The PDK used here is IHP SG13G2 with a modified .lib file: the timing, capacitance and power values were changed, while the .lef, .gds and wire RC files are unchanged. All results below are for the modified .lib, and differ from what the original PDK gives.

<file path="src/rtl/flush_ctrl_if.sv">
`default_nettype none
// ============================================================================
//  Module   : flush_ctrl_if
//  Brief    : EX-stage outcome / fetch redirect bundle between the pipeline
//             and the flush controller.
//  Revision : 1.0  initial release
// ============================================================================
interface flush_ctrl_if #(
    parameter int WORD_SIZE = 32,
    parameter int CNT_WIDTH = 16
);
    logic                 ex_valid;
    logic                 ex_is_branch;
    logic                 ex_taken;
    logic [WORD_SIZE-1:0] ex_target;
    logic [WORD_SIZE-1:0] ex_pc;
    logic [WORD_SIZE-1:0] ex_pred_npc;
    logic                 trap_req;
    logic [WORD_SIZE-1:0] trap_vec;
    logic                 fetch_ready;
    logic                 flush;
    logic [WORD_SIZE-1:0] npc_corr;
    logic                 stall_ex;
    logic                 busy;
    logic [CNT_WIDTH-1:0] flush_count;

    // Pipeline side: supplies EX outcomes and fetch acceptance.
    modport master (
        output ex_valid, ex_is_branch, ex_taken, ex_target, ex_pc, ex_pred_npc,
        output trap_req, trap_vec, fetch_ready,
        input  flush, npc_corr, stall_ex, busy, flush_count
    );

    // Flush controller side.
    modport slave (
        input  ex_valid, ex_is_branch, ex_taken, ex_target, ex_pc, ex_pred_npc,
        input  trap_req, trap_vec, fetch_ready,
        output flush, npc_corr, stall_ex, busy, flush_count
    );
endinterface
`default_nettype wire

</file>
<file path="src/rtl/flush_ctrl.sv">
`default_nettype none
// ============================================================================
//  Module   : flush_ctrl
//  Brief    : Detects branch mispredicts and traps at EX, then holds a flush
//             with a correction PC for a minimum squash window and until
//             fetch accepts the redirect. Counts accepted flush events.
//  Revision : 1.0  initial release
// ============================================================================
module flush_ctrl #(
    parameter int WORD_SIZE    = 32,
    parameter int FLUSH_CYCLES = 2,
    parameter int CNT_WIDTH    = 16
) (
    input  wire logic       clk,
    input  wire logic       rst,
    flush_ctrl_if.slave     bus
);
    // Window counter only needs to hold FLUSH_CYCLES-1.
    localparam int c_cnt_w = (FLUSH_CYCLES > 1) ? $clog2(FLUSH_CYCLES) : 1;
    localparam logic [c_cnt_w-1:0] c_cnt_reload = c_cnt_w'(FLUSH_CYCLES - 1);

    typedef enum logic [0:0] {
        ST_IDLE  = 1'b0,
        ST_FLUSH = 1'b1
    } state_t;

    state_t               r_state;
    state_t               w_state_nxt;
    logic [c_cnt_w-1:0]   r_cnt;
    logic [c_cnt_w-1:0]   w_cnt_nxt;
    logic [WORD_SIZE-1:0] r_npc_corr;
    logic [WORD_SIZE-1:0] w_npc_corr_nxt;
    logic [CNT_WIDTH-1:0] r_flush_count;
    logic [CNT_WIDTH-1:0] w_flush_count_nxt;
    logic [CNT_WIDTH-1:0] w_flush_count_inc;
    logic [WORD_SIZE-1:0] w_act_npc;
    logic                 w_mispredict;

    // Resolved next PC; the +4 wraps naturally at the top of the address space.
    assign w_act_npc    = bus.ex_taken ? bus.ex_target : (bus.ex_pc + WORD_SIZE'(4));
    assign w_mispredict = bus.ex_valid & bus.ex_is_branch & (w_act_npc != bus.ex_pred_npc);

    // Event counter sticks at all-ones instead of wrapping.
    assign w_flush_count_inc = (&r_flush_count) ? r_flush_count
                                                : (r_flush_count + CNT_WIDTH'(1));

    // State register and latched redirect information.
    always_ff @(posedge clk) begin
        if (rst) begin
            r_state       <= ST_IDLE;
            r_cnt         <= '0;
            r_npc_corr    <= '0;
            r_flush_count <= '0;
        end else begin
            r_state       <= w_state_nxt;
            r_cnt         <= w_cnt_nxt;
            r_npc_corr    <= w_npc_corr_nxt;
            r_flush_count <= w_flush_count_nxt;
        end
    end

    // Next-state: traps win over mispredicts; mispredicts are squashed while flushing.
    always_comb begin
        w_state_nxt       = r_state;
        w_cnt_nxt         = r_cnt;
        w_npc_corr_nxt    = r_npc_corr;
        w_flush_count_nxt = r_flush_count;
        case (r_state)
            ST_IDLE: begin
                if (bus.trap_req) begin
                    w_state_nxt       = ST_FLUSH;
                    w_npc_corr_nxt    = bus.trap_vec;
                    w_cnt_nxt         = c_cnt_reload;
                    w_flush_count_nxt = w_flush_count_inc;
                end else if (w_mispredict) begin
                    w_state_nxt       = ST_FLUSH;
                    w_npc_corr_nxt    = w_act_npc;
                    w_cnt_nxt         = c_cnt_reload;
                    w_flush_count_nxt = w_flush_count_inc;
                end
            end
            ST_FLUSH: begin
                if (bus.trap_req) begin
                    // A trap restarts the squash window with the new vector.
                    w_npc_corr_nxt    = bus.trap_vec;
                    w_cnt_nxt         = c_cnt_reload;
                    w_flush_count_nxt = w_flush_count_inc;
                end else if ((r_cnt == '0) && bus.fetch_ready) begin
                    w_state_nxt = ST_IDLE;
                end else if (r_cnt != '0) begin
                    w_cnt_nxt = r_cnt - c_cnt_w'(1);
                end
            end
            default: begin
                w_state_nxt = ST_IDLE;
            end
        endcase
    end

    // All outputs come straight from registers.
    assign bus.flush       = (r_state == ST_FLUSH);
    assign bus.stall_ex    = (r_state == ST_FLUSH);
    assign bus.busy        = (r_state == ST_FLUSH);
    assign bus.npc_corr    = r_npc_corr;
    assign bus.flush_count = r_flush_count;

endmodule
`default_nettype wire

</file>
<file path="src/flat_wrapper.sv">
// flat-port wrapper written by rule: the top's interface ports become plain ports
module flush_ctrl_flat 
#(
    parameter int WORD_SIZE    = 32,
    parameter int FLUSH_CYCLES = 2,
    parameter int CNT_WIDTH    = 16
)
  (clk, rst, bus_ex_valid, bus_ex_is_branch, bus_ex_taken, bus_ex_target, bus_ex_pc, bus_ex_pred_npc, bus_trap_req, bus_trap_vec, bus_fetch_ready, bus_flush, bus_npc_corr, bus_stall_ex, bus_busy, bus_flush_count);
  flush_ctrl_if #(.WORD_SIZE(WORD_SIZE), .CNT_WIDTH(CNT_WIDTH)) bus_i ();
  input  wire logic clk;
  input  wire logic rst;
  input wire logic [$bits(bus_i.ex_valid)-1:0] bus_ex_valid;
  input wire logic [$bits(bus_i.ex_is_branch)-1:0] bus_ex_is_branch;
  input wire logic [$bits(bus_i.ex_taken)-1:0] bus_ex_taken;
  input wire logic [$bits(bus_i.ex_target)-1:0] bus_ex_target;
  input wire logic [$bits(bus_i.ex_pc)-1:0] bus_ex_pc;
  input wire logic [$bits(bus_i.ex_pred_npc)-1:0] bus_ex_pred_npc;
  input wire logic [$bits(bus_i.trap_req)-1:0] bus_trap_req;
  input wire logic [$bits(bus_i.trap_vec)-1:0] bus_trap_vec;
  input wire logic [$bits(bus_i.fetch_ready)-1:0] bus_fetch_ready;
  output wire logic [$bits(bus_i.flush)-1:0] bus_flush;
  output wire logic [$bits(bus_i.npc_corr)-1:0] bus_npc_corr;
  output wire logic [$bits(bus_i.stall_ex)-1:0] bus_stall_ex;
  output wire logic [$bits(bus_i.busy)-1:0] bus_busy;
  output wire logic [$bits(bus_i.flush_count)-1:0] bus_flush_count;
  assign bus_i.ex_valid = bus_ex_valid;
  assign bus_i.ex_is_branch = bus_ex_is_branch;
  assign bus_i.ex_taken = bus_ex_taken;
  assign bus_i.ex_target = bus_ex_target;
  assign bus_i.ex_pc = bus_ex_pc;
  assign bus_i.ex_pred_npc = bus_ex_pred_npc;
  assign bus_i.trap_req = bus_trap_req;
  assign bus_i.trap_vec = bus_trap_vec;
  assign bus_i.fetch_ready = bus_fetch_ready;
  assign bus_flush = bus_i.flush;
  assign bus_npc_corr = bus_i.npc_corr;
  assign bus_stall_ex = bus_i.stall_ex;
  assign bus_busy = bus_i.busy;
  assign bus_flush_count = bus_i.flush_count;
  flush_ctrl #(.WORD_SIZE(WORD_SIZE), .FLUSH_CYCLES(FLUSH_CYCLES), .CNT_WIDTH(CNT_WIDTH)) u_core (.clk(clk), .rst(rst), .bus(bus_i));
endmodule
</file>
<file path="config.mk">
export PLATFORM = ihp-sg13g2
export DESIGN_NAME = flush_ctrl_flat
export DESIGN_NICKNAME = d
export VERILOG_FILES = /design/src/rtl/flush_ctrl_if.sv /design/src/rtl/flush_ctrl.sv /design/src/flat_wrapper.sv
export SDC_FILE = /design/constraint.sdc
export NUM_CORES = 1
export LEC_CHECK = 0
export BUFFER_PORTS_ARGS = -buffer_cell sg13g2_buf_2
export CORE_MARGIN = 20
export CORE_UTILIZATION = 45
export CTS_BUF_LIST = sg13g2_buf_4
export DETAILED_ROUTE_END_ITERATION = 6
export LIB_FILES = /design/modified/sg13g2_stdcell_typ_1p20V_25C.lib
export PLACE_DENSITY = 0.66
export SLEW_MARGIN = 20
export SYNTH_ARGS = -nofsm -noshare
export SYNTH_HDL_FRONTEND = slang
export SYNTH_SLANG_ARGS = --single-unit
export TNS_END_PERCENT = 5
</file>
<file path="constraint.sdc">
create_clock -name clk -period 3.65 [get_ports clk]
set_input_delay 0.1825 -clock clk [delete_from_list [all_inputs] [get_ports clk]]
set_output_delay 0.1825 -clock clk [all_outputs]
set_load 0.01 [all_outputs]
</file>
<file path="ihp-sg13g2_excerpts/config.mk">
# Excerpt of ihp-sg13g2/config.mk
# A value set with ?= is a default, which the design's own settings replace.
export DONT_USE_CELLS += \
sg13g2_lgcp_1 \
sg13g2_sighold \
sg13g2_slgcp_1 \
sg13g2_dfrbp_2
export CORE_MARGIN ?= 17.5
export PLACE_DENSITY ?= 0.65
export MIN_ROUTING_LAYER    ?= Metal2
export MAX_ROUTING_LAYER    ?= Metal5
</file>
<file path="ihp-sg13g2_excerpts/tech.lef">
# Excerpt of ihp-sg13g2/lef/sg13g2_tech.lef
LAYER Metal2
  TYPE ROUTING ;
  DIRECTION VERTICAL ;
  PITCH 0.48 ;
  WIDTH 0.20 ;
END Metal2
LAYER Metal3
  TYPE ROUTING ;
  DIRECTION HORIZONTAL ;
  PITCH 0.42 ;
  WIDTH 0.20 ;
END Metal3
LAYER Metal4
  TYPE ROUTING ;
  DIRECTION VERTICAL ;
  PITCH 0.48 ;
  WIDTH 0.20 ;
END Metal4
LAYER Metal5
  TYPE ROUTING ;
  DIRECTION HORIZONTAL ;
  PITCH 0.42 ;
  WIDTH 0.20 ;
END Metal5
# Excerpt of ihp-sg13g2/lef/sg13g2_stdcell.lef
SITE CoreSite
  CLASS CORE ;
  SIZE 0.48 BY 3.78 ;
END CoreSite
</file>
<file path="ihp-sg13g2_excerpts/setRC.tcl">
# Excerpt of ihp-sg13g2/setRC.tcl
# Resistance in kohm and capacitance in pF, per um of wire. Final timing uses extracted values instead.
set_layer_rc -layer Metal2 -resistance 2.53519E-03 -capacitance 1.69121E-04
set_layer_rc -layer Metal3 -resistance 1.54329E-03 -capacitance 1.82832E-04
set_layer_rc -layer Metal4 -resistance 6.31424E-04 -capacitance 1.66454E-04
set_layer_rc -layer Metal5 -resistance 6.84051E-04 -capacitance 8.57431E-05
set_wire_rc -signal -resistance 2.07259E-03 -capacitance 1.73072E-04
set_wire_rc -clock -resistance 2.48603E-03 -capacitance 1.44812E-04
</file>
<file path="ihp-sg13g2_excerpts/modified/cells.lib">
/* modified .lib (not the original values) */
/* An excerpt, not the whole library; the values are the modified ones that the flow read. It holds,
   for a selection of cell families, the type with the most total area after synthesis of the first
   run. It also covers part of the worst setup path after layout of the first run. Delay tables are
   given for some arcs of that path, cut to the rows and columns near its slews and loads. Further
   tables are examples, with their first few index points only. Everything else is left out. */
/* /design/modified/sg13g2_stdcell_typ_1p20V_25C.lib (modified) */
library (sg13g2_stdcell_typ_1p20V_25C) {
  delay_model : table_lookup;
  capacitive_load_unit (1,pf);
  leakage_power_unit : "1pW";
  time_unit : "1ns";
  voltage_unit : "1V";
  nom_voltage : 1.2;
  power_lut_template (POWER_7x7ds1) {
    variable_1 : input_transition_time;
    variable_2 : total_output_net_capacitance;
  }
  lu_table_template (TIMING_DELAY_7x7ds1) {
    variable_1 : input_net_transition;
    variable_2 : total_output_net_capacitance;
  }
  power_lut_template (passive_POWER_7x1ds1) {
    variable_1 : input_transition_time;
  }
  cell (sg13g2_a21oi_1) {
    area : 9.072;
    pin (Y) {
      direction : "output";
      function : "!((A1*A2)+B1)";
      timing () {
        related_pin : "A2";
        timing_sense : negative_unate;
        timing_type : combinational;
        cell_fall (TIMING_DELAY_7x7ds1) {
          index_1 ("0.0186, 0.0966");
          index_2 ("0.001, 0.0234");
          values ( \
            "0.0550953, 0.174186", \
            "0.0913818, 0.221235" \
          );
        }
      }
    }
    pin (A1) {
      direction : "input";
      capacitance : 0.00406879;
      rise_capacitance : 0.00403099;
      fall_capacitance : 0.00410659;
    }
    pin (A2) {
      direction : "input";
      capacitance : 0.00411681;
      rise_capacitance : 0.00417936;
      fall_capacitance : 0.00405427;
    }
    pin (B1) {
      direction : "input";
      capacitance : 0.00388569;
      rise_capacitance : 0.00398088;
      fall_capacitance : 0.00379052;
    }
  }
  cell (sg13g2_a221oi_1) {
    area : 14.5152;
    cell_leakage_power : 104.185;
    pin (Y) {
      direction : "output";
      function : "!((A1*A2)+(B1*B2)+C1)";
      internal_power () {
        related_pin : "C1";
        rise_power (POWER_7x7ds1) {
          index_1 ("0.0186, 0.0966, 0.174");
          index_2 ("0.001, 0.0234, 0.039");
          values ( \
            "0.00197292, 0.00213833, 0.00213888", \
            "0.00189706, 0.00201182, 0.00203013", \
            "0.00196832, 0.00201444, 0.00199863" \
          );
        }
      }
    }
    pin (A1) {
      direction : "input";
      capacitance : 0.00400484;
      rise_capacitance : 0.00397069;
      fall_capacitance : 0.004039;
    }
    pin (A2) {
      direction : "input";
      capacitance : 0.00405333;
      rise_capacitance : 0.00411853;
      fall_capacitance : 0.00398816;
    }
    pin (B1) {
      direction : "input";
      capacitance : 0.00394812;
      rise_capacitance : 0.00393688;
      fall_capacitance : 0.00395935;
    }
    pin (B2) {
      direction : "input";
      capacitance : 0.0040778;
      rise_capacitance : 0.00416509;
      fall_capacitance : 0.00399052;
    }
    pin (C1) {
      direction : "input";
      capacitance : 0.00385547;
      rise_capacitance : 0.00396005;
      fall_capacitance : 0.00375088;
    }
  }
  cell (sg13g2_and2_1) {
    area : 9.072;
    cell_leakage_power : 96.327;
    pin (X) {
      direction : "output";
      function : "(A*B)";
    }
    pin (A) {
      direction : "input";
      capacitance : 0.00274596;
      rise_capacitance : 0.00274792;
      fall_capacitance : 0.002744;
    }
    pin (B) {
      direction : "input";
      capacitance : 0.00273901;
      rise_capacitance : 0.00279666;
      fall_capacitance : 0.00268136;
    }
  }
  cell (sg13g2_and4_1) {
    area : 14.5152;
    pin (X) {
      direction : "output";
      function : "(A*B*C*D)";
      timing () {
        related_pin : "B";
        timing_sense : positive_unate;
        timing_type : combinational;
        cell_rise (TIMING_DELAY_7x7ds1) {
          index_1 ("0.174, 0.3294");
          index_2 ("0.001, 0.0234");
          values ( \
            "0.2257, 0.3319", \
            "0.271359, 0.381247" \
          );
        }
      }
    }
    pin (A) {
      direction : "input";
      capacitance : 0.00255935;
      rise_capacitance : 0.00254491;
      fall_capacitance : 0.00257379;
    }
    pin (B) {
      direction : "input";
      capacitance : 0.00269545;
      rise_capacitance : 0.00273268;
      fall_capacitance : 0.00265821;
    }
    pin (C) {
      direction : "input";
      capacitance : 0.00269049;
      rise_capacitance : 0.00273777;
      fall_capacitance : 0.0026432;
    }
    pin (D) {
      direction : "input";
      capacitance : 0.00269908;
      rise_capacitance : 0.00275656;
      fall_capacitance : 0.00264159;
    }
  }
  cell (sg13g2_buf_1) {
    area : 7.2576;
    cell_leakage_power : 93.7694;
    pin (X) {
      direction : "output";
      function : "A";
    }
    pin (A) {
      direction : "input";
      capacitance : 0.00307821;
      rise_capacitance : 0.00311811;
      fall_capacitance : 0.00303831;
    }
  }
  cell (sg13g2_buf_2) {
    area : 9.072;
    pin (X) {
      direction : "output";
      function : "A";
      timing () {
        related_pin : "A";
        timing_sense : positive_unate;
        timing_type : combinational;
        cell_rise (TIMING_DELAY_7x7ds1) {
          index_1 ("0.3294, 0.6408");
          index_2 ("0.001, 0.0468");
          values ( \
            "0.157376, 0.236609", \
            "0.206965, 0.296381" \
          );
        }
      }
    }
    pin (A) {
      direction : "input";
      capacitance : 0.00356219;
      rise_capacitance : 0.00362168;
      fall_capacitance : 0.00350271;
    }
  }
  cell (sg13g2_dfrbpq_1) {
    area : 48.9888;
    cell_leakage_power : 250.153;
    pin (Q) {
      direction : "output";
      function : "IQ";
      timing () {
        related_pin : "CLK";
        timing_sense : non_unate;
        timing_type : rising_edge;
        cell_rise (TIMING_DELAY_7x7ds1) {
          index_1 ("0.0186, 0.0966");
          index_2 ("0.0234, 0.039");
          values ( \
            "0.33455, 0.399957", \
            "0.39215, 0.457732" \
          );
        }
      }
    }
    pin (CLK) {
      direction : "input";
      capacitance : 0.00271429;
      rise_capacitance : 0.00290996;
      fall_capacitance : 0.002486;
      internal_power () {
        rise_power (passive_POWER_7x1ds1) {
          index_1 ("0.0186, 0.0966, 0.174");
          values ( \
            "0.0055234, 0.00533025, 0.00534345" \
          );
        }
      }
    }
    pin (D) {
      direction : "input";
      capacitance : 0.00139123;
      rise_capacitance : 0.00138134;
      fall_capacitance : 0.00140113;
    }
    pin (RESET_B) {
      direction : "input";
      capacitance : 0.00498493;
      rise_capacitance : 0.00499466;
      fall_capacitance : 0.00497681;
    }
    ff (IQ,IQN) {
      clear : "RESET_B'";
      clocked_on : "CLK";
      next_state : "D";
    }
  }
  cell (sg13g2_inv_1) {
    area : 5.4432;
    cell_leakage_power : 32.1316;
    pin (Y) {
      direction : "output";
      function : "!(A)";
      timing () {
        related_pin : "A";
        timing_sense : negative_unate;
        timing_type : combinational;
        cell_rise (TIMING_DELAY_7x7ds1) {
          index_1 ("0.0186, 0.0966, 0.174");
          index_2 ("0.001, 0.0234");
          values ( \
            "0.0285849, 0.118007", \
            "0.0553684, 0.177057", \
            "0.0687484, 0.223832" \
          );
        }
      }
    }
    pin (A) {
      direction : "input";
      capacitance : 0.0030395;
      rise_capacitance : 0.00309435;
      fall_capacitance : 0.00298465;
    }
  }
  cell (sg13g2_mux2_1) {
    area : 18.144;
    cell_leakage_power : 179.827;
    pin (X) {
      direction : "output";
      function : "(!S*A0)+(S*A1)";
      timing () {
        related_pin : "A0";
        timing_sense : positive_unate;
        timing_type : combinational;
        cell_rise (TIMING_DELAY_7x7ds1) {
          index_1 ("0.0186, 0.0966");
          index_2 ("0.001, 0.0234");
          values ( \
            "0.0645429, 0.122237", \
            "0.0935559, 0.151521" \
          );
        }
      }
    }
    pin (A0) {
      direction : "input";
      capacitance : 0.00269713;
      rise_capacitance : 0.00273832;
      fall_capacitance : 0.00265594;
    }
    pin (A1) {
      direction : "input";
      capacitance : 0.00279807;
      rise_capacitance : 0.00283909;
      fall_capacitance : 0.00275705;
    }
    pin (S) {
      direction : "input";
      capacitance : 0.0048988;
      rise_capacitance : 0.00494369;
      fall_capacitance : 0.00485391;
    }
  }
  cell (sg13g2_nand2_1) {
    area : 7.2576;
    cell_leakage_power : 69.0588;
    pin (Y) {
      direction : "output";
      function : "!(A*B)";
      timing () {
        related_pin : "B";
        timing_sense : negative_unate;
        timing_type : combinational;
        cell_fall (TIMING_DELAY_7x7ds1) {
          index_1 ("0.0966, 0.174");
          index_2 ("0.001, 0.0234, 0.039");
          values ( \
            "0.0549188, 0.151855, 0.211166", \
            "0.0680535, 0.18065, 0.242882" \
          );
        }
      }
      internal_power () {
        related_pin : "B";
        rise_power (POWER_7x7ds1) {
          index_1 ("0.0186, 0.0966");
          index_2 ("0.001, 0.0234");
          values ( \
            "0.000959075, 0.00103162", \
            "0.00088407, 0.000964685" \
          );
        }
      }
    }
    pin (A) {
      direction : "input";
      capacitance : 0.00412688;
      rise_capacitance : 0.00418653;
      fall_capacitance : 0.00406723;
    }
    pin (B) {
      direction : "input";
      capacitance : 0.00425871;
      rise_capacitance : 0.00442732;
      fall_capacitance : 0.00409009;
    }
  }
  cell (sg13g2_nor3_1) {
    area : 9.072;
    pin (Y) {
      direction : "output";
      function : "!(A+B+C)";
      timing () {
        related_pin : "C";
        timing_sense : negative_unate;
        timing_type : combinational;
        cell_rise (TIMING_DELAY_7x7ds1) {
          index_1 ("0.0186, 0.0966, 0.174, 0.3294");
          index_2 ("0.001, 0.0234, 0.039");
          values ( \
            "0.0808059, 0.376177, 0.577", \
            "0.117494, 0.41942, 0.621031", \
            "0.141705, 0.464001, 0.665151", \
            "0.175562, 0.551928, 0.759562" \
          );
        }
      }
    }
    pin (A) {
      direction : "input";
      capacitance : 0.0033723;
      rise_capacitance : 0.00332655;
      fall_capacitance : 0.00341804;
    }
    pin (B) {
      direction : "input";
      capacitance : 0.00338493;
      rise_capacitance : 0.00337417;
      fall_capacitance : 0.00339571;
    }
    pin (C) {
      direction : "input";
      capacitance : 0.00324661;
      rise_capacitance : 0.00333332;
      fall_capacitance : 0.0031599;
    }
  }
  cell (sg13g2_nor3_2) {
    area : 16.3296;
    cell_leakage_power : 83.5695;
    pin (Y) {
      direction : "output";
      function : "!(A+B+C)";
    }
    pin (A) {
      direction : "input";
      capacitance : 0.00645085;
      rise_capacitance : 0.00637718;
      fall_capacitance : 0.00652453;
    }
    pin (B) {
      direction : "input";
      capacitance : 0.00644202;
      rise_capacitance : 0.00644017;
      fall_capacitance : 0.00644385;
    }
    pin (C) {
      direction : "input";
      capacitance : 0.00624047;
      rise_capacitance : 0.00643233;
      fall_capacitance : 0.0060486;
    }
  }
  cell (sg13g2_o21ai_1) {
    area : 9.072;
    cell_leakage_power : 60.7872;
    pin (Y) {
      direction : "output";
      function : "!((A1+A2)*B1)";
      timing () {
        related_pin : "A1";
        timing_sense : negative_unate;
        timing_type : combinational;
        cell_rise (TIMING_DELAY_7x7ds1) {
          index_1 ("0.0186, 0.0966, 0.174");
          index_2 ("0.001, 0.0234, 0.039");
          values ( \
            "0.0594889, 0.199028, 0.294576", \
            "0.08486, 0.227868, 0.323668", \
            "0.101357, 0.252551, 0.348701" \
          );
        }
      }
    }
    pin (A1) {
      direction : "input";
      capacitance : 0.00394471;
      rise_capacitance : 0.00405309;
      fall_capacitance : 0.00383634;
    }
    pin (A2) {
      direction : "input";
      capacitance : 0.0039085;
      rise_capacitance : 0.00412722;
      fall_capacitance : 0.00368978;
    }
    pin (B1) {
      direction : "input";
      capacitance : 0.00375527;
      rise_capacitance : 0.00386056;
      fall_capacitance : 0.00364998;
    }
  }
  cell (sg13g2_or3_1) {
    area : 12.7008;
    cell_leakage_power : 53.6461;
    pin (X) {
      direction : "output";
      function : "(A+B+C)";
      timing () {
        related_pin : "C";
        timing_sense : positive_unate;
        timing_type : combinational;
        cell_rise (TIMING_DELAY_7x7ds1) {
          index_1 ("0.0966, 0.174");
          index_2 ("0.001, 0.0234");
          values ( \
            "0.134338, 0.231519", \
            "0.167359, 0.266256" \
          );
        }
      }
    }
    pin (A) {
      direction : "input";
      capacitance : 0.00259423;
      rise_capacitance : 0.00260481;
      fall_capacitance : 0.00258366;
    }
    pin (B) {
      direction : "input";
      capacitance : 0.00252763;
      rise_capacitance : 0.00256438;
      fall_capacitance : 0.00249088;
    }
    pin (C) {
      direction : "input";
      capacitance : 0.00240308;
      rise_capacitance : 0.00249939;
      fall_capacitance : 0.00230678;
    }
  }
  cell (sg13g2_tiehi) {
    area : 7.2576;
    cell_leakage_power : 44.7109;
    pin (L_HI) {
      direction : "output";
      function : "1";
    }
  }
  cell (sg13g2_xnor2_1) {
    area : 14.5152;
    cell_leakage_power : 101.279;
    pin (Y) {
      direction : "output";
      function : "!(A^B)";
      timing () {
        related_pin : "A";
        timing_sense : non_unate;
        timing_type : combinational;
        cell_rise (TIMING_DELAY_7x7ds1) {
          index_1 ("0.0186, 0.0966, 0.174");
          index_2 ("0.001, 0.0234");
          values ( \
            "0.056028, 0.192007", \
            "0.0843959, 0.22514", \
            "0.102019, 0.253758" \
          );
        }
      }
    }
    pin (A) {
      direction : "input";
      capacitance : 0.00674615;
      rise_capacitance : 0.00678598;
      fall_capacitance : 0.00670632;
    }
    pin (B) {
      direction : "input";
      capacitance : 0.00610597;
      rise_capacitance : 0.00613153;
      fall_capacitance : 0.00608041;
    }
  }
}
</file>
The following results are with the modified .lib, not the original.
======== Word level (Yosys, flattened, before mapping) ========
Cells that the tools add are included.
operators by class
  $add $sub $neg .......................... 3
  eq/ne operators ......................... 4
  mux-type cells .......................... 21
  bitwise operators ....................... 4
  reductions and logical operators ........ 4
operators with widths
  cell                                                    number
  2-to-1 mux 32 bit                                       4
  2-to-1 mux 16 bit                                       4
  one-hot mux 32 bit (2 select lines)                     1
  adder 32 x 3 -> 32 bit (second input constant)          1
  inequality test 32 bit                                  1
  one-hot mux 16 bit (2 select lines)                     1
  adder 16 x 1 -> 16 bit (second input constant)          1
  AND reduction 16 bit                                    1
  2-to-1 mux 1 bit                                        9
  one-hot mux 1 bit (2 select lines)                      2
  AND reduction 2 bit                                     2
  inequality test 3 x 2 -> 1 bit (second input constant)  1
  inequality test 3 bit (second input constant)           1
  AND 1 bit                                               2
  inequality test 2 bit (second input constant)           1
  NOT 1 bit                                               2
  logical AND 1 bit                                       1
  subtractor 1 bit (second input constant)                1
word-level totals
  register bits ........................... 50
  input bits .............................. 135
  output and inout bits ................... 51
  word-level logic and storage cells ...... 40

======== Depth between registers and ports, before layout ========
Gate-level depths: netlist of the first run.
  depth in word-level cells ............... 7
  depth in mapped cells ................... 16
  mapped depth without buffers ............ 10

======== Worst setup path before layout of the first run ========
No wires, ideal clock.
  path kind ............................... in2reg
  from .................................... input port bus_ex_pc[10]
  to ...................................... register u_core.r_flush_count[10] (netlist: u_core.bus.flush_count[10])
  setup time .............................. 0.220 ns
  data arrival time ....................... 2.630 ns
  data required time ...................... 3.430 ns
  slack ................................... 0.799 ns
  stages on the path ...................... 16
  path buffers ............................ 6
  cells stage by stage .................... buf_8 -> nand4_1 -> buf_4 -> or4_1 -> buf_4 -> nor4_2 -> and2_1 -> buf_4 -> a22oi_1 -> nor4_2 -> or2_2 -> a21o_2 -> buf_8 -> buf_16 -> a21oi_2 -> a221oi_1
on the way
  cells in the longest elaborated chain, start to end .. 6
RTL lines
  item                                             RTL line            source
  start, declared                                  flat_wrapper.sv:16  input wire logic [$bits(bus_i.ex_pc)-1:0] bus_ex_pc;
  adder 32 x 3 -> 32 bit                           flush_ctrl.sv:40    assign w_act_npc = bus.ex_taken ? bus.ex_target : (bus.ex_pc + WORD_SIZE'(4));
  2-to-1 mux 32 bit                                flush_ctrl.sv:40
  inequality test 32 bit                           flush_ctrl.sv:41    assign w_mispredict = bus.ex_valid & bus.ex_is_branch & (w_act_npc != bus.ex_pred_npc);
  AND 1 bit                                        flush_ctrl.sv:41
  inequality test 3 x 2 -> 1 bit (no source line)  --
  AND reduction 2 bit (no source line)             --
  end signal, assigned                             flush_ctrl.sv:58    r_flush_count <= w_flush_count_nxt;
  end, declared                                    flush_ctrl.sv:33    logic [CNT_WIDTH-1:0] r_flush_count;
No other way between the ends.
A chain may end at the register's enable or synchronous reset.

======== Final worst setup path of the first run ========
  from .................................... register u_core.r_flush_count[1] (netlist: u_core.bus.flush_count[1])
  to ...................................... register u_core.r_flush_count[3] (netlist: u_core.bus.flush_count[3])
on the way
  cells in the longest elaborated chain, start to end .. 5
  elaborated cells on any way between the ends .. 7
  classes of those cells .................. add/sub (1); mux (5); reduce/logical (1)
RTL lines
  item                                                                   RTL line                            source
  adder 16 x 1 -> 16 bit / AND reduction 16 bit (equally long branches)  flush_ctrl.sv:45, flush_ctrl.sv:44
  2-to-1 mux 16 bit (*)                                                  flush_ctrl.sv:44                    assign w_flush_count_inc = (&r_flush_count) ? r_flush_count
  2-to-1 mux 16 bit                                                      flush_ctrl.sv:75                    end else if (w_mispredict) begin
  2-to-1 mux 16 bit                                                      flush_ctrl.sv:70                    if (bus.trap_req) begin
  one-hot mux 16 bit (2 select lines) (*)                                flush_ctrl.sv:68                    case (r_state)
Mark *: on every way between the ends. The rest lies on a longest branch, timed or not. The select of a mux whose other input is x is not followed.

======== Use of the excerpt's cells after synthesis of the first run ========
cells by type
  cell                           number  total area (um^2)
  dfrbpq_1                       50      2449.4
  a221oi_1                       42      609.6
  nand2_1                        77      558.8
  nor3_2                         32      522.5
  xnor2_1                        32      464.5
  o21ai_1                        48      435.5
  a21oi_1                        43      390.1
  buf_1                          47      341.1
  mux2_1                         15      272.2
  nor3_1                         29      263.1
  and2_1                         26      235.9
  and4_1                         13      188.7
  or3_1                          13      165.1
  inv_1                          29      157.9
  buf_2                          13      117.9
  tiehi                          1       7.3
  types not in the excerpt (21)  250     2703.0
  all cells                      760     9882.6

======== Slew, load and delay along the final worst setup path of the first run ========
Loads are pin plus wire capacitance. Wire resistance can move a delay away from a plain table lookup.
launch
  path kind ............................... reg2reg
  clock arrival at the launching flip-flop .. 0.2629 ns
arcs
  cell      timing arc  edges         wire delay to the input (ns)  input slew (ns)  output load (pF)  cell delay (ns)
  dfrbpq_1  CLK to Q    rise to rise  0.0000                        0.0548           0.0384            0.4242
  and4_1    B to X      rise to rise  0.0001                        0.2426           0.0214            0.3439
  nand4_1   D to Y      rise to fall  0.0003                        0.1410           0.0101            0.1785
  or3_1     C to X      fall to fall  0.0001                        0.1508           0.0170            0.3071
  nor3_1    C to Y      fall to rise  0.0001                        0.1138           0.0141            0.3026
  and2_1    B to X      rise to rise  0.0002                        0.3136           0.0187            0.2596
  nand2_1   B to Y      rise to fall  0.0002                        0.1123           0.0268            0.1704
  or2_1     A to X      fall to fall  0.0002                        0.1616           0.0139            0.2576
  a221oi_1  A2 to Y     fall to rise  0.0002                        0.0879           0.0202            0.4003
  buf_2     A to X      rise to rise  0.0003                        0.3880           0.0397            0.2345
  or3_1     C to X      rise to rise  0.0010                        0.1003           0.0048            0.1526
  a21oi_1   A2 to Y     rise to fall  0.0000                        0.0504           0.0051            0.0923
at the end point
  data arrival time ....................... 3.3892 ns
  data required time ...................... 3.7269 ns
  slack ................................... 0.3378 ns

The following results are with the modified .lib, not the original.
==> results of run 1 <==
## critical path: cells and delay by family, from the launching register on
kind                   cells  cell delay [ns]
and+or+nand+nor            8             1.97
AOI/OAI and AO/OA          2             0.49
DFF                        1             0.42
buffers and inverters      1             0.23
## through the flow
stage,cell area [um2],instances,power (mW),util
2_1_floorplan,10200,809,0.621,-
3_3_place_gp,11800,997,0.767,0.556
3_5_place_dp,11800,997,0.774,0.556
4_1_cts,12000,1012,0.992,0.563
5_1_grt,12000,1012,1.05,0.563
6_report,12000,1012,0.989,0.563
## per-layer routing
| metal | vias up | routed length, um |
|---|---|---|
| Metal1 | 3197 | - |
| Metal5 | - | 19 |
| Metal3 | 247 | 14700 |
| Metal2 | 2930 | 14700 |
| Metal4 | 4 | 1410 |
## cell usage after synthesis, types with 15 or more instances
cell / number
nor3_1: 29
nor2_1: 54
and2_1: 26
nand4_1: 30
nor3_2: 32
o21ai_1: 48
a21oi_1: 43
nand2_1: 77
nor2b_1: 24
nor4_1: 16
xnor2_1: 32
xor2_1: 29
buf_1: 47
nand3_1: 22
a221oi_1: 42
mux2_1: 15
dfrbpq_1: 50
inv_1: 29
## worst max path at each step
stage / startpoint / endpoint / slack (ns) / depth (start not counted)
3_3_place_gp: bus_ex_pc[5] / u_core.bus.npc_corr[11] / 0.26 / 14
2_1_floorplan: bus_ex_pc[10] / u_core.bus.flush_count[10] / 0.80 / 16
3_5_place_dp: bus_ex_pc[5] / u_core.bus.npc_corr[16] / 0.20 / 14
6_report: u_core.bus.flush_count[1] / u_core.bus.flush_count[3] / 0.34 / 11
5_1_grt: u_core.bus.flush_count[1] / u_core.bus.flush_count[3] / 0.06 / 11
4_1_cts: u_core.bus.flush_count[1] / u_core.bus.flush_count[3] / 0.36 / 11
## flip-flops by register name (all words and copies together), names as in the netlist
name	cells
u_core.bus.npc_corr	32
u_core.bus.flush_count	16
u_core.r_cnt	1
u_core.bus.busy	1
## final cells by class
class,count,area (um2),area share
tie cells,50,363,0.0303
flip-flops and latches,50,2450,0.205
inverters,29,158,0.0132
clock inverters,6,32.7,0.00273
multi-input cells,609,6590,0.551
repair buffers,259,2240,0.187
clock buffers,9,131,0.0109
## power breakdown
| part | internal [mW] | switching (mW) |
|---|---|---|
| combinational | 0.123 | 0.245 |
| sequential | 0.388 | 0.0184 |
| clock | 0.0752 | 0.139 |
| total | 0.587 | 0.402 |
## cell families (layout without fill, tap and decap cells)
family | count (synthesis) | in the layout | synth area share
AOI/OAI and AO/OA | 157 | 157 | 0.175
buffers and inverters | 100 | 303 | 0.0845
and+or+nand+nor | 376 | 376 | 0.375
other | 1 | 50 | 0.000734
DFF | 50 | 50 | 0.248
xor gates and xnor gates | 61 | 61 | 0.0896
muxes | 15 | 15 | 0.0275
==> reports/qor.csv, run 1 <==
stage;metric;value;unit
run_status;status;finished, final reports clean;
detailed_routing;DRT Wirelength;30800;um
critical_path;worst-case reg-to-reg path depth;11;
finish;Area Overhead vs Synth;21.0;%
grt;Metal4 Use GR;0.00277;
synth;sequential area share after synthesis;0.248;
finish;layout cell share with drive strength beyond 1;0.240;
place;post-DP HPWL;26600;um
worst_hold_path;Hold Path Depth;2;
grt;initial antenna violation count;0;
worst_hold_path;Hold Path Class;in2reg;
grt;largest net degree at the start of global routing;9;
synth;Synth area leader;dfrbpq_1;
timing;Tcrit/Tclk final;0.907;
timing;Rel. slew slack;0.806;
clock_network;post-CTS setup buffers;0;
floorplanning;# rows;38;
clock_network;clock sink count;50;
timing;Post-Route Skew;0.00678;ns
synth;Cells after Synth;760;
finish;n_diodes;0;
critical_path;critical path endpoint category;flop;
power_and_ir_drop;P_leak;456;nW
floorplanning;IO Pins;186;
clock_network;CTS Hold Bufs;0;
timing;pins over their fanout limit;0;
synth;FF+latch count, synth;50;
finish;most frequent cells in the layout;buf_2, nand2_1, buf_1;
synth;Synth warnings;1;
detailed_routing;drt via density;6.30;
synth;Yosys cell types;37;
clock_network;htree depth;3;
critical_path;crit path max-delay cell type;dfrbpq_1;
grt;routing usage on Metal2;0.265;
critical_path;Max FO, Critical Path;8;
detailed_routing;Pre-Repair DR Iteration Count;5;
clock_network;TritonCTS clock tree;built;
finish;nets@finish;1143;
critical_path;slowest cell delay on critical path;0.42;ns
detailed_routing;Initial DRC Count;370;
timing;setup ws final;0.338;ns
timing;actual slew at the worst max-slew pin;0.486;ns
clock_network;Clock transition at path regs;0.06;ns
critical_path;crit path cell chain;and4_1, nand4_1, or3_1, nor3_1, and2_1, nand2_1, or2_1, a221oi_1, buf_2, or3_1, a21oi_1;
clock_network;Post-CTS Resized;0;
finish;fillers;1306;
floorplanning;Die ar.;35400;um2
clock_network;clk buf depth;2;
detailed_routing;WL/cell;30.4;um
detailed_routing;post-route ant nets;0;
finish;commonest non-fill, non-tap cell in the layout;buf_2;
power_and_ir_drop;P per Cell Area;82.7;nW/um2
detailed_routing;Post-route DRC;0;
place;Port-buffer cells;185;
clock_network;CTS buffer count;9;
critical_path;WP data required;3.73;ns
synth;Top FF cell, synth;dfrbpq_1;
clock_network;Clock Latency Late Sink;0.27;ns
place;Place WS;0.204;ns
critical_path;Critical Path AT;3.39;ns
critical_path;CP Class;reg2reg;
critical_path;reg2reg end;u_core.bus.flush_count[3];
place;GPL Wtd Cong;0.603;
grt;GR peak layer;Metal2;
synth;Synth Cell Area;9880;um2
grt;gr ovfl total;0;
critical_path;Worst Setup Start Kind;flop;
floorplanning;Die Ht;188;um
floorplanning;tapcell count;0;
timing;Final setup viols;0;
grt;vias in the first global route;6467;
timing;crit path time final;3.31;ns
clock_network;CTS Root Cell;buf_4;
timing;RSZ-0062 raised after global routing;false;
critical_path;R2R setup slack;0.34;ns
synth;top area cells in the synthesized netlist;dfrbpq_1, a221oi_1, nand2_1;
floorplanning;Initial Utilization;0.465;
power_and_ir_drop;VDD IR max;1450;uV
timing;setup_tns;0;ns
floorplanning;core area;21200;um2
floorplanning;Die X;188;um
synth;Syn Area/Cell;13.0;um2
grt;GRT Metal3 Usage;0.194;
timing;hold_ws;0.123;ns
job;maxcap violations;0;
timing;final hold vios;0;
detailed_routing;vias;6378;
grt;first-pass GRT wire length;45900;um
critical_path;worst r2r src;u_core.bus.flush_count[1];
timing;Slew Limit Fails;0;
critical_path;Most common cell on crit path;or3_1;
worst_hold_path;Hold Path Sink;u_core.r_cnt;
worst_hold_path;HP Start;rst;
timing;Max Clk Rate;302;MHz
grt;GRT Util Overall;0.114;
synth;post-synth top area share;0.248;
Note: power is estimated with default switching activity, not from simulation.
==> run 2: changes to the inputs <==
Settings changed: CELL_PAD_IN_SITES_DETAIL_PLACEMENT set to 1, CELL_PAD_IN_SITES_GLOBAL_PLACEMENT set to 1, CORE_UTILIZATION 45 to 41, CTS_BUF_LIST sg13g2_buf_4 to sg13g2_buf_8, PLACE_DENSITY 0.66 to 0.79.
The following results are with the modified .lib, not the original.
==> reports/qor.csv, run 2 (synthesized netlist as in run 1, its figures left out) <==
stage;metric;value;unit;change
clock_network;TritonCTS clock tree;built;;
finish;n_diodes;0;;unchanged
power_and_ir_drop;P per Cell Area;90.0;nW/um2;+8.9%
timing;actual slew at the worst max-slew pin;0.415;ns;-0.0705 ns
finish;multi-input logic area;6590;um2;unchanged
finish;most frequent cells in the layout;buf_2, nand2_1, buf_1;;
finish;commonest non-fill, non-tap cell in the layout;buf_2;;
critical_path;Most common cell on crit path;or3_1;;
critical_path;CP Class;reg2reg;;
timing;Final setup viols;0;;unchanged
timing;hold_ws;0.226;ns;+0.103 ns
grt;largest net degree at the start of global routing;9;;unchanged
grt;GRT Util Overall;0.113;;-0.000982
clock_network;CTS buffer count;9;;unchanged
detailed_routing;DRT Wirelength;32900;um;+6.8%
timing;pins over their fanout limit;0;;unchanged
timing;Slew Limit Fails;0;;unchanged
power_and_ir_drop;Clock power frac;0.279;;+0.062
timing;Max Clk Rate;293;MHz;-3.0%
clock_network;Clock transition at path regs;0.03;ns;-0.03 ns
finish;fillers;1777;;+36%
finish;max reg flops;32;;unchanged
power_and_ir_drop;Sequential Power Share;0.376;;-0.035
grt;initial antenna violation count;0;;unchanged
critical_path;crit path cell chain;and4_1, nand4_1, or3_1, nor3_1, and2_1, nand2_1, or2_1, a221oi_1, buf_2, buf_1, or3_1, a21oi_1;;
grt;vias in the first global route;6751;;+4.4%
power_and_ir_drop;VDD IR max;5860;uV;+310%
clock_network;CTS Root Cell;buf_8;;
floorplanning;Die ar.;38100;um2;+7.6%
timing;RSZ-0062 raised after global routing;false;;
place;Port-buffer cells;185;;unchanged
floorplanning;IO Pins;186;;unchanged
worst_hold_path;Hold Path Class;in2reg;;
floorplanning;# rows;40;;+5.3%
detailed_routing;Post-route DRC;0;;unchanged
detailed_routing;post-route ant nets;0;;unchanged
power_and_ir_drop;Psw;0.428;mW;+6.4%
critical_path;Critical Path AT;3.42;ns;+0.03 ns
timing;Tcrit/Tclk final;0.936;;+0.0284
detailed_routing;drt via density;6.29;;-0.18%
detailed_routing;WL/cell;32.5;um;+6.6%
grt;first-pass GRT wire length;48800;um;+6.4%
power_and_ir_drop;Comb pwr share;0.345;;-0.027
critical_path;Max FO, Critical Path;7;;-1
timing;final hold vios;0;;unchanged
detailed_routing;Pre-Repair DR Iteration Count;5;;unchanged
clock_network;clk buf depth;2;;unchanged
finish;Area Overhead vs Synth;22.3;%;
critical_path;crit path max-delay cell type;dfrbpq_1;;
critical_path;slowest cell delay on critical path;0.41;ns;about the same
clock_network;htree depth;3;;unchanged
timing;setup_tns;0;ns;unchanged
grt;gr ovfl total;0;;unchanged
power_and_ir_drop;Switching Fraction;0.393;;-0.0133
critical_path;Worst Setup Start Kind;flop;;
floorplanning;Initial Utilization;0.422;;-0.0438
timing;Rel. slew slack;0.834;;+0.0281
clock_network;CTS Hold Bufs;0;;unchanged
floorplanning;tapcell count;0;;unchanged
power_and_ir_drop;P_leak;494;nW;+8.2%
job;maxcap violations;0;;unchanged
power_and_ir_drop;Int Power;0.660;mW;+12%
clock_network;Post-CTS Resized;0;;unchanged
floorplanning;Die X;195;um;+3.8%
floorplanning;core area;23400;um2;+10%
finish;nets@finish;1145;;+0.17%
clock_network;clock sink count;50;;unchanged
floorplanning;Die Ht;195;um;+3.8%
finish;register area;2450;um2;unchanged
critical_path;WP data required;3.65;ns;-0.08 ns
clock_network;post-CTS setup buffers;0;;unchanged
place;GPL Wtd Cong;0.618;;+2.5%
place;post-DP HPWL;28000;um;+5.2%
critical_path;critical path endpoint category;flop;;
clock_network;Clock Latency Late Sink;0.20;ns;-0.07 ns
run_status;status;finished, final reports clean;;
timing;Post-Route Skew;0.00251;ns;-0.00427 ns
detailed_routing;Initial DRC Count;442;;+19%
finish;layout cell share with drive strength beyond 1;0.245;;+0.00446
timing;crit path time final;3.42;ns;+0.103 ns
detailed_routing;vias;6379;;+0.016%
## run 2: final cells by class
class                   instances  share of cell area
multi-input cells             609               0.545
flip-flops and latches         50               0.203
repair buffers                261               0.189
tie cells                      50              0.0300
clock buffers                   9              0.0176
inverters                      29              0.0131
clock inverters                 6             0.00270
## run 2: power groups by stage
stage                     Sequential (mW)  Clock, mW  Combinational, mW
after global placement              0.412          0              0.363
after global routing                0.412      0.331              0.409
final                               0.409      0.304              0.375
after CTS                           0.410      0.310              0.371
after floorplan                     0.413          0              0.208
after detailed placement            0.412          0              0.368
## run 2: final timing paths
| kind | from | to | slack (ns) | cells after the start |
|---|---|---|---|---|
| max | u_core.bus.flush_count[1] | u_core.bus.flush_count[8] | 0.23 | 12 |
| min | rst | u_core.bus.flush_count[10] | 0.23 | 2 |
| max reg2reg | u_core.bus.flush_count[1] | u_core.bus.flush_count[8] | 0.23 | 12 |
| min reg2reg | u_core.r_cnt | u_core.r_cnt | 0.46 | 2 |
## run 2: per-stage QoR
stage | cell area (um2) | cells | setup slack [ns] | util | total power, mW
floorplan | 10200 | 809 | 0.799 | - | 0.621
global placement | 11800 | 999 | 0.398 | 0.505 | 0.774
detailed placement | 11800 | 999 | 0.287 | 0.505 | 0.780
CTS | 12100 | 1014 | 0.287 | 0.516 | 1.09
global route | 12100 | 1014 | 0.0166 | 0.516 | 1.15
finish | 12100 | 1014 | 0.234 | 0.516 | 1.09
## run 2: routing by layer
metal,wire length [um],vias up,share of wire,global-route usage
Metal5,41,-,0.0012,0
Metal4,1070,7,0.032,0.000580
Metal3,15700,162,0.48,0.190
Metal2,16100,2997,0.49,0.268
Metal1,-,3213,-,-
## run 2: critical path: cells and delay by family, from the launching register on
| kind | cells | cell delay (ns) |
|---|---|---|
| DFF | 1 | 0.41 |
| AOI/OAI and AO/OA | 2 | 0.32 |
| and+or+nand+nor | 8 | 2.12 |
| buffers and inverters | 2 | 0.35 |
